<file path="config.mk">
export PLATFORM = ihp-sg13g2
export DESIGN_NAME = setup_param
export DESIGN_NICKNAME = d
export VERILOG_FILES = /design/src/rtl/setup_pkg.sv /design/src/rtl/setup_entry_buf.sv /design/src/rtl/setup_param.sv
export SDC_FILE = /design/constraint.sdc
export NUM_CORES = 2
export LEC_CHECK = 0
export BUFFER_PORTS_ARGS = -buffer_cell sg13g2_buf_2
export CAP_MARGIN = 30
export CORE_ASPECT_RATIO = 1.2
export CORE_MARGIN = 22
export CORE_UTILIZATION = 40
export DETAILED_ROUTE_END_ITERATION = 12
export SLEW_MARGIN = 20
export SYNTH_ARGS = -nofsm -noshare
export SYNTH_HDL_FRONTEND = slang
export SYNTH_HIERARCHICAL = 1
export SYNTH_SLANG_ARGS = --single-unit
</file>
<file path="constraint.sdc">
create_clock -name clk -period 2.29 [get_ports clk]
set_input_delay 0.458 -clock clk [delete_from_list [all_inputs] [get_ports clk]]
set_output_delay 0.458 -clock clk [all_outputs]
set_load 0.02 [all_outputs]
</file>
<file path="src/rtl/setup_pkg.sv">
// Shared types and constants for the setup-mode controller: display packet,
// password packet, configuration record, key codes and FSM states.
package setup_pkg;

    localparam int MAX_PASS  = 12;
    localparam int MAX_USERS = 8;

    localparam logic [3:0] KEY_A = 4'hA;
    localparam logic [3:0] KEY_B = 4'hB;
    localparam logic [3:0] BLANK = 4'hF;

    // Index 5 is BCD5 (option index), indices 4..0 are the entry digits
    typedef logic [5:0][3:0] bcdPac_t;

    // Right-aligned digits: index 0 is the most recently typed digit, unused nibbles are 0xF
    typedef logic [MAX_PASS-1:0][3:0] senhaPac_t;

    typedef struct packed {
        logic                        bip_status;
        logic [6:0]                  bip_time;
        logic [6:0]                  tranca_aut_time;
        senhaPac_t                   senha_master;
        senhaPac_t [MAX_USERS-1:0]   senha_user;
    } setupPac_t;

    typedef enum logic [2:0] {
        S_IDLE   = 3'd0,
        S_ARMED  = 3'd1,
        S_EDIT   = 3'd2,
        S_COMMIT = 3'd3,
        S_DONE   = 3'd4
    } state_t;

    localparam bcdPac_t   BCD_BLANK     = {6{4'hF}};
    localparam senhaPac_t SENHA_OFF     = {MAX_PASS{4'hF}};
    localparam senhaPac_t SENHA_DEFAULT = {{(MAX_PASS-4){4'hF}}, 4'h1, 4'h2, 4'h3, 4'h4};

    function automatic logic [6:0] clamp7(input logic [6:0] v, input logic [6:0] lo,
                                          input logic [6:0] hi);
        logic [6:0] r;
        if (v < lo) begin
            r = lo;
        end else if (v > hi) begin
            r = hi;
        end else begin
            r = v;
        end
        return r;
    endfunction

    function automatic setupPac_t setup_default();
        setupPac_t s;
        s.bip_status      = 1'b1;
        s.bip_time        = 7'd5;
        s.tranca_aut_time = 7'd5;
        s.senha_master    = SENHA_DEFAULT;
        for (int i = 0; i < MAX_USERS; i++) begin
            s.senha_user[i] = SENHA_OFF;
        end
        return s;
    endfunction

endpackage

</file>
<file path="src/rtl/setup_entry_buf.sv">
// Keypad digit buffer: shifts digits in, counts them, and drops digits once
// PASS_MAX are held. Also exposes the next low five digits for the display.
module setup_entry_buf
    import setup_pkg::*;
#(
    parameter int PASS_MAX = 12
) (
    input  logic            clk,
    input  logic            rst_n,
    input  logic            clr,
    input  logic            push,
    input  logic [3:0]      digit,
    output senhaPac_t       digits,
    output logic [3:0]      count,
    output logic [4:0][3:0] view_nxt
);

    senhaPac_t  digits_r;
    senhaPac_t  digits_s;
    logic [3:0] count_r;
    logic [3:0] count_s;

    // Next buffer contents: clear wins over push, a full buffer ignores new digits
    always_comb begin
        digits_s = digits_r;
        count_s  = count_r;
        if (clr) begin
            digits_s = SENHA_OFF;
            count_s  = 4'd0;
        end else if (push && (count_r < 4'(PASS_MAX))) begin
            digits_s = {digits_r[MAX_PASS-2:0], digit};
            count_s  = count_r + 4'd1;
        end else begin
            digits_s = digits_r;
            count_s  = count_r;
        end
    end

    // Buffer state registers
    always_ff @(posedge clk or negedge rst_n) begin
        if (!rst_n) begin
            digits_r <= SENHA_OFF;
            count_r  <= 4'd0;
        end else begin
            digits_r <= digits_s;
            count_r  <= count_s;
        end
    end

    assign digits   = digits_r;
    assign count    = count_r;
    assign view_nxt = digits_s[4:0];

endmodule

</file>
<file path="src/rtl/setup_param.sv">
// Keypad-driven setup controller: edits a working copy of the configuration and
// publishes it on key B. Define SETUP_TIMEOUT_EN to abort an idle session.
module setup_param
    import setup_pkg::*;
#(
    parameter int NUM_USERS      = 4,
    parameter int PASS_MAX       = 12,
    parameter int BIP_MIN        = 5,
    parameter int BIP_MAX        = 60,
    parameter int TRANCA_MIN     = 5,
    parameter int TRANCA_MAX     = 60,
    parameter int TIMEOUT_CYCLES = 500
) (
    input  logic       clk,
    input  logic       rst_n,
    input  logic       setup_on,
    input  logic [3:0] digitos_value,
    input  logic       digitos_valid,
    output logic       display_en,
    output bcdPac_t    bcd_pac,
    output setupPac_t  data_setup_new,
    output logic       data_setup_ok
);

    localparam logic [3:0] LAST_OPT = 4'(4 + NUM_USERS);

    if (NUM_USERS < 1 || NUM_USERS > MAX_USERS || PASS_MAX < 4 || PASS_MAX > MAX_PASS ||
        TIMEOUT_CYCLES < 1) begin : g_param_check
        $error("setup_param: parameter out of range");
    end

    state_t          state_r;
    logic [3:0]      opt_r;
    setupPac_t       work_r;
    setupPac_t       setup_r;
    setupPac_t       work_commit_s;
    bcdPac_t         bcd_r;
    logic            display_en_r;
    logic            ok_r;

    logic            key_digit_s;
    logic            key_a_s;
    logic            key_b_s;
    logic            buf_clr_s;
    logic            buf_push_s;
    logic            timeout_s;
    logic            pass_ok_s;
    logic [2:0]      user_idx_s;
    logic [6:0]      num_s;
    senhaPac_t       ent_digits_s;
    logic [3:0]      ent_count_s;
    logic [4:0][3:0] view_nxt_s;
    logic [3:0]      opt_next_s;

    assign key_digit_s = digitos_valid && (digitos_value <= 4'd9);
    assign key_a_s     = digitos_valid && (digitos_value == KEY_A);
    assign key_b_s     = digitos_valid && (digitos_value == KEY_B);
    assign buf_push_s  = (state_r == S_EDIT) && key_digit_s;
    assign buf_clr_s   = (state_r == S_IDLE) || (state_r == S_COMMIT) ||
                         ((state_r == S_EDIT) && key_a_s) || timeout_s;
    assign opt_next_s  = (opt_r == LAST_OPT) ? 4'd1 : (opt_r + 4'd1);

    setup_entry_buf #(.PASS_MAX(PASS_MAX)) u_entry_buf (
        .clk      (clk),
        .rst_n    (rst_n),
        .clr      (buf_clr_s),
        .push     (buf_push_s),
        .digit    (digitos_value),
        .digits   (ent_digits_s),
        .count    (ent_count_s),
        .view_nxt (view_nxt_s)
    );

`ifdef SETUP_TIMEOUT_EN
    localparam int TW = $clog2(TIMEOUT_CYCLES + 1);
    logic [TW-1:0] idle_cnt_r;

    // Counts consecutive cycles without a key strobe while a session is open
    always_ff @(posedge clk or negedge rst_n) begin
        if (!rst_n) begin
            idle_cnt_r <= '0;
        end else if (((state_r == S_ARMED) || (state_r == S_EDIT)) && !digitos_valid) begin
            idle_cnt_r <= idle_cnt_r + TW'(1);
        end else begin
            idle_cnt_r <= '0;
        end
    end

    assign timeout_s = ((state_r == S_ARMED) || (state_r == S_EDIT)) && !digitos_valid &&
                       (idle_cnt_r == TW'(TIMEOUT_CYCLES - 1));
`else
    assign timeout_s = 1'b0;
`endif

    // Two-digit numeric value: the digit before the last one is the tens place
    assign num_s      = (ent_count_s >= 4'd2) ?
                        (7'(ent_digits_s[1]) * 7'd10 + 7'(ent_digits_s[0])) :
                        7'(ent_digits_s[0]);
    assign pass_ok_s  = (ent_count_s >= 4'd4) && (ent_count_s <= 4'(PASS_MAX));
    assign user_idx_s = 3'(opt_r - 4'd5);

    // Working copy with the pending entry applied to the current option
    always_comb begin
        work_commit_s = work_r;
        if (ent_count_s == 4'd0) begin
            work_commit_s = work_r;
        end else begin
            case (opt_r)
                4'd1: work_commit_s.bip_status = (ent_digits_s[0] != 4'd0);
                4'd2: work_commit_s.bip_time = clamp7(num_s, 7'(BIP_MIN), 7'(BIP_MAX));
                4'd3: work_commit_s.tranca_aut_time =
                          clamp7(num_s, 7'(TRANCA_MIN), 7'(TRANCA_MAX));
                4'd4: begin
                    if (pass_ok_s) begin
                        work_commit_s.senha_master = ent_digits_s;
                    end else begin
                        work_commit_s.senha_master = work_r.senha_master;
                    end
                end
                default: begin
                    if ((opt_r >= 4'd5) && (opt_r <= LAST_OPT) && pass_ok_s) begin
                        work_commit_s.senha_user[user_idx_s] = ent_digits_s;
                    end else begin
                        work_commit_s = work_r;
                    end
                end
            endcase
        end
    end

    // Session FSM with registered display, configuration and strobe outputs
    always_ff @(posedge clk or negedge rst_n) begin
        if (!rst_n) begin
            state_r      <= S_IDLE;
            opt_r        <= 4'd0;
            work_r       <= setup_default();
            setup_r      <= setup_default();
            bcd_r        <= BCD_BLANK;
            display_en_r <= 1'b0;
            ok_r         <= 1'b0;
        end else begin
            ok_r <= 1'b0;
            case (state_r)
                S_IDLE: begin
                    if (setup_on) begin
                        work_r       <= setup_r;
                        display_en_r <= 1'b1;
                        bcd_r        <= BCD_BLANK;
                        state_r      <= S_ARMED;
                    end
                end
                S_ARMED: begin
                    if (timeout_s) begin
                        display_en_r <= 1'b0;
                        bcd_r        <= BCD_BLANK;
                        state_r      <= S_IDLE;
                    end else if (key_a_s) begin
                        opt_r   <= 4'd1;
                        bcd_r   <= {4'd1, {5{BLANK}}};
                        state_r <= S_EDIT;
                    end else if (key_b_s) begin
                        state_r <= S_COMMIT;
                    end
                end
                S_EDIT: begin
                    if (timeout_s) begin
                        display_en_r <= 1'b0;
                        bcd_r        <= BCD_BLANK;
                        state_r      <= S_IDLE;
                    end else if (key_a_s) begin
                        work_r <= work_commit_s;
                        opt_r  <= opt_next_s;
                        bcd_r  <= {opt_next_s, {5{BLANK}}};
                    end else if (key_b_s) begin
                        state_r <= S_COMMIT;
                    end else if (key_digit_s) begin
                        bcd_r[4:0] <= view_nxt_s;
                    end
                end
                S_COMMIT: begin
                    work_r  <= work_commit_s;
                    state_r <= S_DONE;
                end
                S_DONE: begin
                    setup_r      <= work_r;
                    ok_r         <= 1'b1;
                    display_en_r <= 1'b0;
                    bcd_r        <= BCD_BLANK;
                    state_r      <= S_IDLE;
                end
                default: begin
                    display_en_r <= 1'b0;
                    bcd_r        <= BCD_BLANK;
                    state_r      <= S_IDLE;
                end
            endcase
        end
    end

    assign display_en     = display_en_r;
    assign bcd_pac        = bcd_r;
    assign data_setup_new = setup_r;
    assign data_setup_ok  = ok_r;

endmodule

</file>
<file path="ihp-sg13g2_excerpts/config.mk">
# From ihp-sg13g2/config.mk (excerpt)
# The design's config.mk overrides what is set with ?=.
export DONT_USE_CELLS += \
sg13g2_lgcp_1 \
sg13g2_sighold \
sg13g2_slgcp_1 \
sg13g2_dfrbp_2
export MIN_ROUTING_LAYER    ?= Metal2
export MAX_ROUTING_LAYER    ?= Metal5
</file>
<file path="ihp-sg13g2_excerpts/tech.lef">
# From ihp-sg13g2/lef/sg13g2_tech.lef (excerpt)
LAYER Metal1
  TYPE ROUTING ;
  DIRECTION HORIZONTAL ;
  PITCH 0.42 ;
  WIDTH 0.16 ;
END Metal1
LAYER Metal2
  TYPE ROUTING ;
  DIRECTION VERTICAL ;
  PITCH 0.48 ;
  WIDTH 0.20 ;
END Metal2
LAYER Metal3
  TYPE ROUTING ;
  DIRECTION HORIZONTAL ;
  PITCH 0.42 ;
  WIDTH 0.20 ;
END Metal3
LAYER Metal4
  TYPE ROUTING ;
  DIRECTION VERTICAL ;
  PITCH 0.48 ;
  WIDTH 0.20 ;
END Metal4
LAYER Metal5
  TYPE ROUTING ;
  DIRECTION HORIZONTAL ;
  PITCH 0.42 ;
  WIDTH 0.20 ;
END Metal5
# From ihp-sg13g2/lef/sg13g2_stdcell.lef (excerpt)
SITE CoreSite
  CLASS CORE ;
  SIZE 0.48 BY 3.78 ;
END CoreSite
</file>
<file path="ihp-sg13g2_excerpts/setRC.tcl">
# From ihp-sg13g2/setRC.tcl (excerpt)
# Resistance in kohm and capacitance in pF, per um of wire. Final timing uses extracted values instead.
set_layer_rc -layer Metal2 -resistance 2.53519E-03 -capacitance 1.69121E-04
set_layer_rc -layer Metal3 -resistance 1.54329E-03 -capacitance 1.82832E-04
set_layer_rc -layer Metal4 -resistance 6.31424E-04 -capacitance 1.66454E-04
set_layer_rc -layer Metal5 -resistance 6.84051E-04 -capacitance 8.57431E-05
set_wire_rc -signal -resistance 2.07259E-03 -capacitance 1.73072E-04
set_wire_rc -clock -resistance 2.48603E-03 -capacitance 1.44812E-04
</file>
<file path="ihp-sg13g2_excerpts/cells.lib">
/* Excerpt of the cell library that the flow read, with its values unchanged. Cells: for some kinds
   of gate, the type with the most total area after synthesis. Some cells of the worst setup path
   after layout are included. Delay tables are given for some arcs of that path. Of an arc's
   conditions, only those that set its delay on the path are kept. Other cells, attributes and
   tables are omitted. */
/* ihp-sg13g2/lib/sg13g2_stdcell_typ_1p20V_25C.lib */
library (sg13g2_stdcell_typ_1p20V_25C) {
  delay_model : table_lookup;
  capacitive_load_unit (1,pf);
  leakage_power_unit : "1pW";
  time_unit : "1ns";
  voltage_unit : "1V";
  nom_temperature : 25;
  nom_voltage : 1.2;
  operating_conditions (sg13g2_stdcell_typ_1p20V_25C) {
    process : 1;
    temperature : 25;
    voltage : 1.2;
  }
  lu_table_template (TIMING_DELAY_7x7ds1) {
    variable_1 : input_net_transition;
    variable_2 : total_output_net_capacitance;
  }
  cell (sg13g2_buf_1) {
    area : 7.2576;
    cell_leakage_power : 110.317;
    pin (X) {
      direction : "output";
      function : "A";
      max_capacitance : 0.3;
      timing () {
        related_pin : "A";
        timing_sense : positive_unate;
        timing_type : combinational;
        cell_rise (TIMING_DELAY_7x7ds1) {
          index_1 ("0.0186, 0.0966, 0.174, 0.3294, 0.6408, 1.263, 2.5074");
          index_2 ("0.001, 0.0234, 0.039, 0.0648, 0.108, 0.18, 0.3");
          values ( \
            "0.0497009, 0.115315, 0.158891, 0.230819, 0.350969, 0.551218, 0.884669", \
            "0.0829743, 0.149228, 0.192875, 0.26469, 0.385024, 0.585176, 0.91895", \
            "0.103788, 0.170779, 0.214343, 0.286279, 0.406452, 0.606907, 0.940268", \
            "0.132908, 0.202704, 0.246186, 0.317797, 0.437829, 0.63809, 0.971759", \
            "0.172056, 0.249008, 0.292117, 0.363637, 0.483223, 0.683356, 1.01661", \
            "0.224761, 0.315172, 0.358203, 0.429152, 0.5489, 0.747993, 1.08054", \
            "0.295565, 0.406667, 0.45348, 0.525325, 0.64542, 0.845755, 1.1786" \
          );
        }
      }
    }
    pin (A) {
      direction : "input";
      capacitance : 0.00226339;
    }
  }
  cell (sg13g2_dfrbpq_1) {
    area : 48.9888;
    cell_leakage_power : 510.516;
    pin (Q) {
      direction : "output";
      function : "IQ";
      max_capacitance : 0.3;
    }
    pin (CLK) {
      direction : "input";
      capacitance : 0.00276968;
    }
    pin (D) {
      direction : "input";
      capacitance : 0.00141962;
    }
    pin (RESET_B) {
      direction : "input";
      capacitance : 0.00508666;
    }
    ff (IQ,IQN) {
      clear : "RESET_B'";
      clocked_on : "CLK";
      next_state : "D";
    }
  }
  cell (sg13g2_inv_1) {
    area : 5.4432;
    cell_leakage_power : 63.0032;
    pin (Y) {
      direction : "output";
      function : "!(A)";
      max_capacitance : 0.3;
    }
    pin (A) {
      direction : "input";
      capacitance : 0.00286745;
    }
  }
  cell (sg13g2_nand2_1) {
    area : 7.2576;
    cell_leakage_power : 81.2456;
    pin (Y) {
      direction : "output";
      function : "!(A*B)";
      max_capacitance : 0.3;
    }
    pin (A) {
      direction : "input";
      capacitance : 0.00288593;
    }
    pin (B) {
      direction : "input";
      capacitance : 0.00297812;
    }
  }
  cell (sg13g2_o21ai_1) {
    area : 9.072;
    cell_leakage_power : 126.64;
    pin (Y) {
      direction : "output";
      function : "!((A1+A2)*B1)";
      max_capacitance : 0.3;
      timing () {
        related_pin : "B1";
        timing_sense : negative_unate;
        timing_type : combinational;
        when : "(!A1 * A2)";
        cell_rise (TIMING_DELAY_7x7ds1) {
          index_1 ("0.0186, 0.0966, 0.174, 0.3294, 0.6408, 1.263, 2.5074");
          index_2 ("0.001, 0.0234, 0.039, 0.0648, 0.108, 0.18, 0.3");
          values ( \
            "0.0262113, 0.103863, 0.156151, 0.242507, 0.386914, 0.627693, 1.0289", \
            "0.049992, 0.147256, 0.200681, 0.287231, 0.43188, 0.672791, 1.0747", \
            "0.0625123, 0.18345, 0.241251, 0.329751, 0.474512, 0.715363, 1.11694", \
            "0.0802571, 0.241576, 0.311932, 0.411152, 0.56194, 0.803997, 1.20556", \
            "0.103777, 0.328262, 0.421662, 0.547293, 0.722422, 0.979961, 1.38616", \
            "0.13537, 0.446501, 0.576663, 0.744918, 0.972709, 1.28196, 1.72688", \
            "0.176977, 0.604649, 0.788552, 1.02673, 1.33513, 1.7471, 2.29607" \
          );
        }
      }
    }
    pin (A1) {
      direction : "input";
      capacitance : 0.00337155;
    }
    pin (A2) {
      direction : "input";
      capacitance : 0.0033406;
    }
    pin (B1) {
      direction : "input";
      capacitance : 0.00320963;
    }
  }
}
</file>
* Use of the excerpt's cells after synthesis *
cells by type
  cell              number  total area (um^2)
  dfrbpq_1          979     47960.0
  o21ai_1           1321    11984.1
  nand2_1           1040    7547.9
  inv_1             525     2857.7
  buf_1             222     1611.2
  other types (27)  634     7498.7
  all cells         4721    79459.6

* Cell delays on the worst setup path of the routed design *
With extracted wires. A load is pins plus wire; the timer also models wire resistance, so a delay can differ from the table's value at that load.

start of the path
  kind = register to register
  clock arrival at the launching flip-flop = 0.3925 ns

arcs
  cell      arc       transitions   input wire delay (ns)  input transition (ns)  fanout  output load (pF)  arc delay (ns)
  dfrbpq_1  CLK to Q  rise to fall  0.0000                 0.0242                 6       0.0292            0.2244
  buf_1     A to X    fall to fall  0.0001                 0.0949                 8       0.0354            0.1682
  nor3_2    A to Y    fall to rise  0.0001                 0.1153                 2       0.0357            0.2558
  buf_4     A to X    rise to rise  0.0018                 0.2570                 5       0.0942            0.2453
  buf_8     A to X    rise to rise  0.0020                 0.1087                 2       0.0314            0.1094
  buf_1     A to X    rise to rise  0.0003                 0.0322                 8       0.0663            0.2398
  buf_1     A to X    rise to rise  0.0007                 0.2736                 7       0.0326            0.2166
  buf_1     A to X    rise to rise  0.0002                 0.1397                 6       0.0249            0.1654
  buf_1     A to X    rise to rise  0.0002                 0.1082                 8       0.0365            0.1887
  nand2_1   B to Y    rise to fall  0.0002                 0.1542                 1       0.0055            0.0939
  o21ai_1   B1 to Y   fall to rise  0.0001                 0.0568                 1       0.0049            0.0531

end of the path
  data arrival time = 2.3587 ns
  required time = 2.5425 ns
  slack = 0.1838 ns

==> results.md <==
* Status: finished, violations left
* Violated checks: fanout limit
* Synth Warn # at 4
* Final setup viols at 0
* Crit path arrival time at ~2.4 ns
* Reg2Reg Launch Point: state_r[1]
* Metal2 usage at 25.6%
* CP Class: flip-flop to flip-flop
* Setup TNS at 0 ns
* Layout cell share with drive strength beyond 1 at between 10% and 20%
* Area leader, netlist: dfrbpq_1
* RSZ-0062 raised after global routing: false
* H-tree Lvls at 5
* Clock share of power at between 20 and 30%
* Crit path to: data_setup_new[69]
* Via Count at 36000
* Reg-to-reg endpoint: data_setup_new[69]
* Post-CTS Hold Fix Bufs at 0
* ANT cells at 0
* Total GRT Usage at 10.7%
* Post-Syn Area at 0.0795 sq mm
* Startpoint Class: flip-flop
* Util after Layout at 47.8%
* Die Span Y at between 500 and 600 um
* Starting Density at approximately 40%
* Via density at ~6.3
* TritonCTS clock tree: done
* Actual slew at the worst max-slew pin at 0.558 ns
* Ratio of final minimum period to clock period at about nine tenths
* # Max-Cap Violations at 0
* Post-DP HPWL at between 150000 and 200000 um
* Nets at roughly 5800
* Hold Violations, Final at 0
* Min Tclk post-route at 2.11 ns
* IO Count at around 480
* WL per Instance at 35.4 um
* Seq pwr share at a little under three fifths
* P_leak at about 7000 nW
* Seq/Total Area, Yosys at 60.4%
* Reg2Reg Depth at 10
* Slew headroom at between 70% and 80%
* Switching Fraction at 22.9%
* Placer Congestion at 0.553
* Post-Route Skew at around 0.051 ns
* Synth unique cells at 32
* Metal4 GRT Util at less than 1%
* Core Area at 0.197 sq mm
* Avg Cell Area, Syn at about 17 sq um
* FMAX at roughly 470 MHz
* NetSw at 13.4 mW
* Yosys reg bits at 979
* Syn nets at 4729
* Routed Wire Length at ~200000 um
* Hold Path Class: flip-flop to flip-flop
* Peak supply drop at 28100 uV
* GRT overflow at 0
* PnR Total Power at about 59 mW
* Initial antenna violation count at 2
* Chip width at between 400 and 500 um
* CTS buffer count at 172
* Layout area overhead at 18.3%
* Final ANT Viol Nets at 0
* Logic pwr share at about 16%
* Clock latency at the later pin of the worst-skew pair at roughly 0.44 ns
* Port bufs at 480
* Number of global-route vias before repair at between 30000 and 40000
* Metal3 GRT Util at about 18%
* Yosys top cell area share at between 60% and 70%
* Die area at roughly 0.24 sq mm
* Metal4 routed WL at around 7600 um
* CTS Sinks at about 980
* Pin count of the biggest net entering global routing at 17
* Metal2 wire length at around 100000 um
* Max-fanout violation count at 1
* Gr busiest metal: Metal2
* Setup crit start: state_r[1]
* Main flop type after synthesis: dfrbpq_1
* Reg clk slew, reported paths at 0.02 ns
* Ranking of synthesized cells by area: dfrbpq_1 60%, o21ai_1 15%, nand2_1 9.5%
* Final-report max-slew violation count at 0
* TritonRoute pass-1 iters at 4
* PD cells at a little over 600 mW/mm^2
* Most common cell in the synthesized netlist: o21ai_1
* Tap cell count at 0
* WL Metal3 at just over 90000 um
* Cell Int Power at between 40 and 50 mW
* DRC at 0
* Global-route wire length before repair at between 200000 and 300000 um
* Clk buf depth at 4
* CP max FO at 8
* Clock Tree Root: buf_16
* Crit. End Element: flip-flop
* DRT iter0 DRCs at between 2000 and 2500
* Flop2flop setup slack at ~0.18 ns
* Synth Instances at between 4000 and 5000
* Most frequent cells after synthesis: 1321 x o21ai_1, 1040 x nand2_1, 979 x dfrbpq_1, 525 x inv_1, 222 x buf_1
* CP required at between 2 and 3 ns
* Site Rows at between 100 and 150
worst min-delay path by stage:
stage / startpoint / endpoint / slack, ns / cells past startpoint
after CTS: setup_on / display_en / 0.16 / 3
after detailed placement: work_r[322] / data_setup_new[322] / 0.27 / 2
after global routing: work_r[255] / data_setup_new[255] / 0.10 / 2
after global placement: work_r[100] / data_setup_new[100] / 0.27 / 2
after floorplan: work_r[446] / work_r[446] / 0.26 / 2
final: work_r[255] / data_setup_new[255] / 0.24 / 2
cell families after synthesis:
family	synth area share [%]
muxes	1.87
buffers and inverters	8.75
xor gates and xnor gates	0.164
DFF	60.4
and+or+nand+nor	12.2
AOI/OAI and AO/OA	16.7
routing by layer:
metal	part of all wire (%)	vias to the layer above
Metal5	0.0069	-
Metal4	3.7	4
Metal3	46	852
Metal2	51	17000
Metal1	-	18200
flip-flops by register name (all words and copies together), names as in the netlist:
name	count
data_setup_new	447
work_r	447
u_entry_buf/digits	48
bcd_pac	24
opt_r	4
u_entry_buf/count	4
state_r	3
data_setup_ok	1
display_en	1
critical path, stage by stage (launching register included):
cell      delay, ns
dfrbpq_1       0.22
buf_1          0.17
nor3_2         0.26
buf_4          0.25
buf_8          0.11
buf_1          0.24
buf_1          0.22
buf_1          0.17
buf_1          0.19
nand2_1        0.09
o21ai_1        0.05
power groups by stage:
stage,Clock (mW),Combinational (mW),Sequential (mW)
after CTS,16.8,9.62,32.2
after global routing,17.5,10.6,32.5
after global placement,0,9.34,32.3
final,16.8,9.52,32.2
after floorplan,0,5.93,31.8
after detailed placement,0,9.58,32.3
cells in the final DEF (no fill, tap or decap), types with 12 or more instances in the layout:
cell type	synthesis	routed
mux2_1	82	82
buf_1	222	685
a21oi_1	48	48
a21o_1	44	44
nor3_1	13	12
buf_2	93	541
buf_8	21	17
dfrbpq_1	979	979
buf_16	5	179
a221oi_1	12	12
and2_1	13	13
o21ai_1	1321	1321
nand3_1	22	22
nor2_1	98	98
nand2b_1	69	69
buf_4	63	18
inv_1	525	525
nand2_1	1040	1040
timing repair:
item / 4_1_cts / 5_1_grt
setup endpoints to repair: 4 / 0
resized for setup: 1 / 0
setup buffers: 0 / 0
final cells by class:
type                    count  area [sq um]
clock buffers             178          8070
inverters                 525          2860
fillers                 11200        103000
multi-input cells        2813         24600
flip-flops and latches    979         48000
repair buffers           1262         10600
per-stage QoR:
stage          hold slack, ns  setup WS [ns]  instances  cell area (sq um)
3_5_place_dp            0.272        -0.0171       5579              86000
3_3_place_gp            0.266          0.176       5575              85900
5_1_grt                 0.100         0.0243       5757              94000
2_1_floorplan           0.261          0.533       4721              79500
4_1_cts                 0.160          0.172       5757              94000
6_report                0.241          0.184       5757              94000
Note: power is estimated with default switching activity, not from simulation.
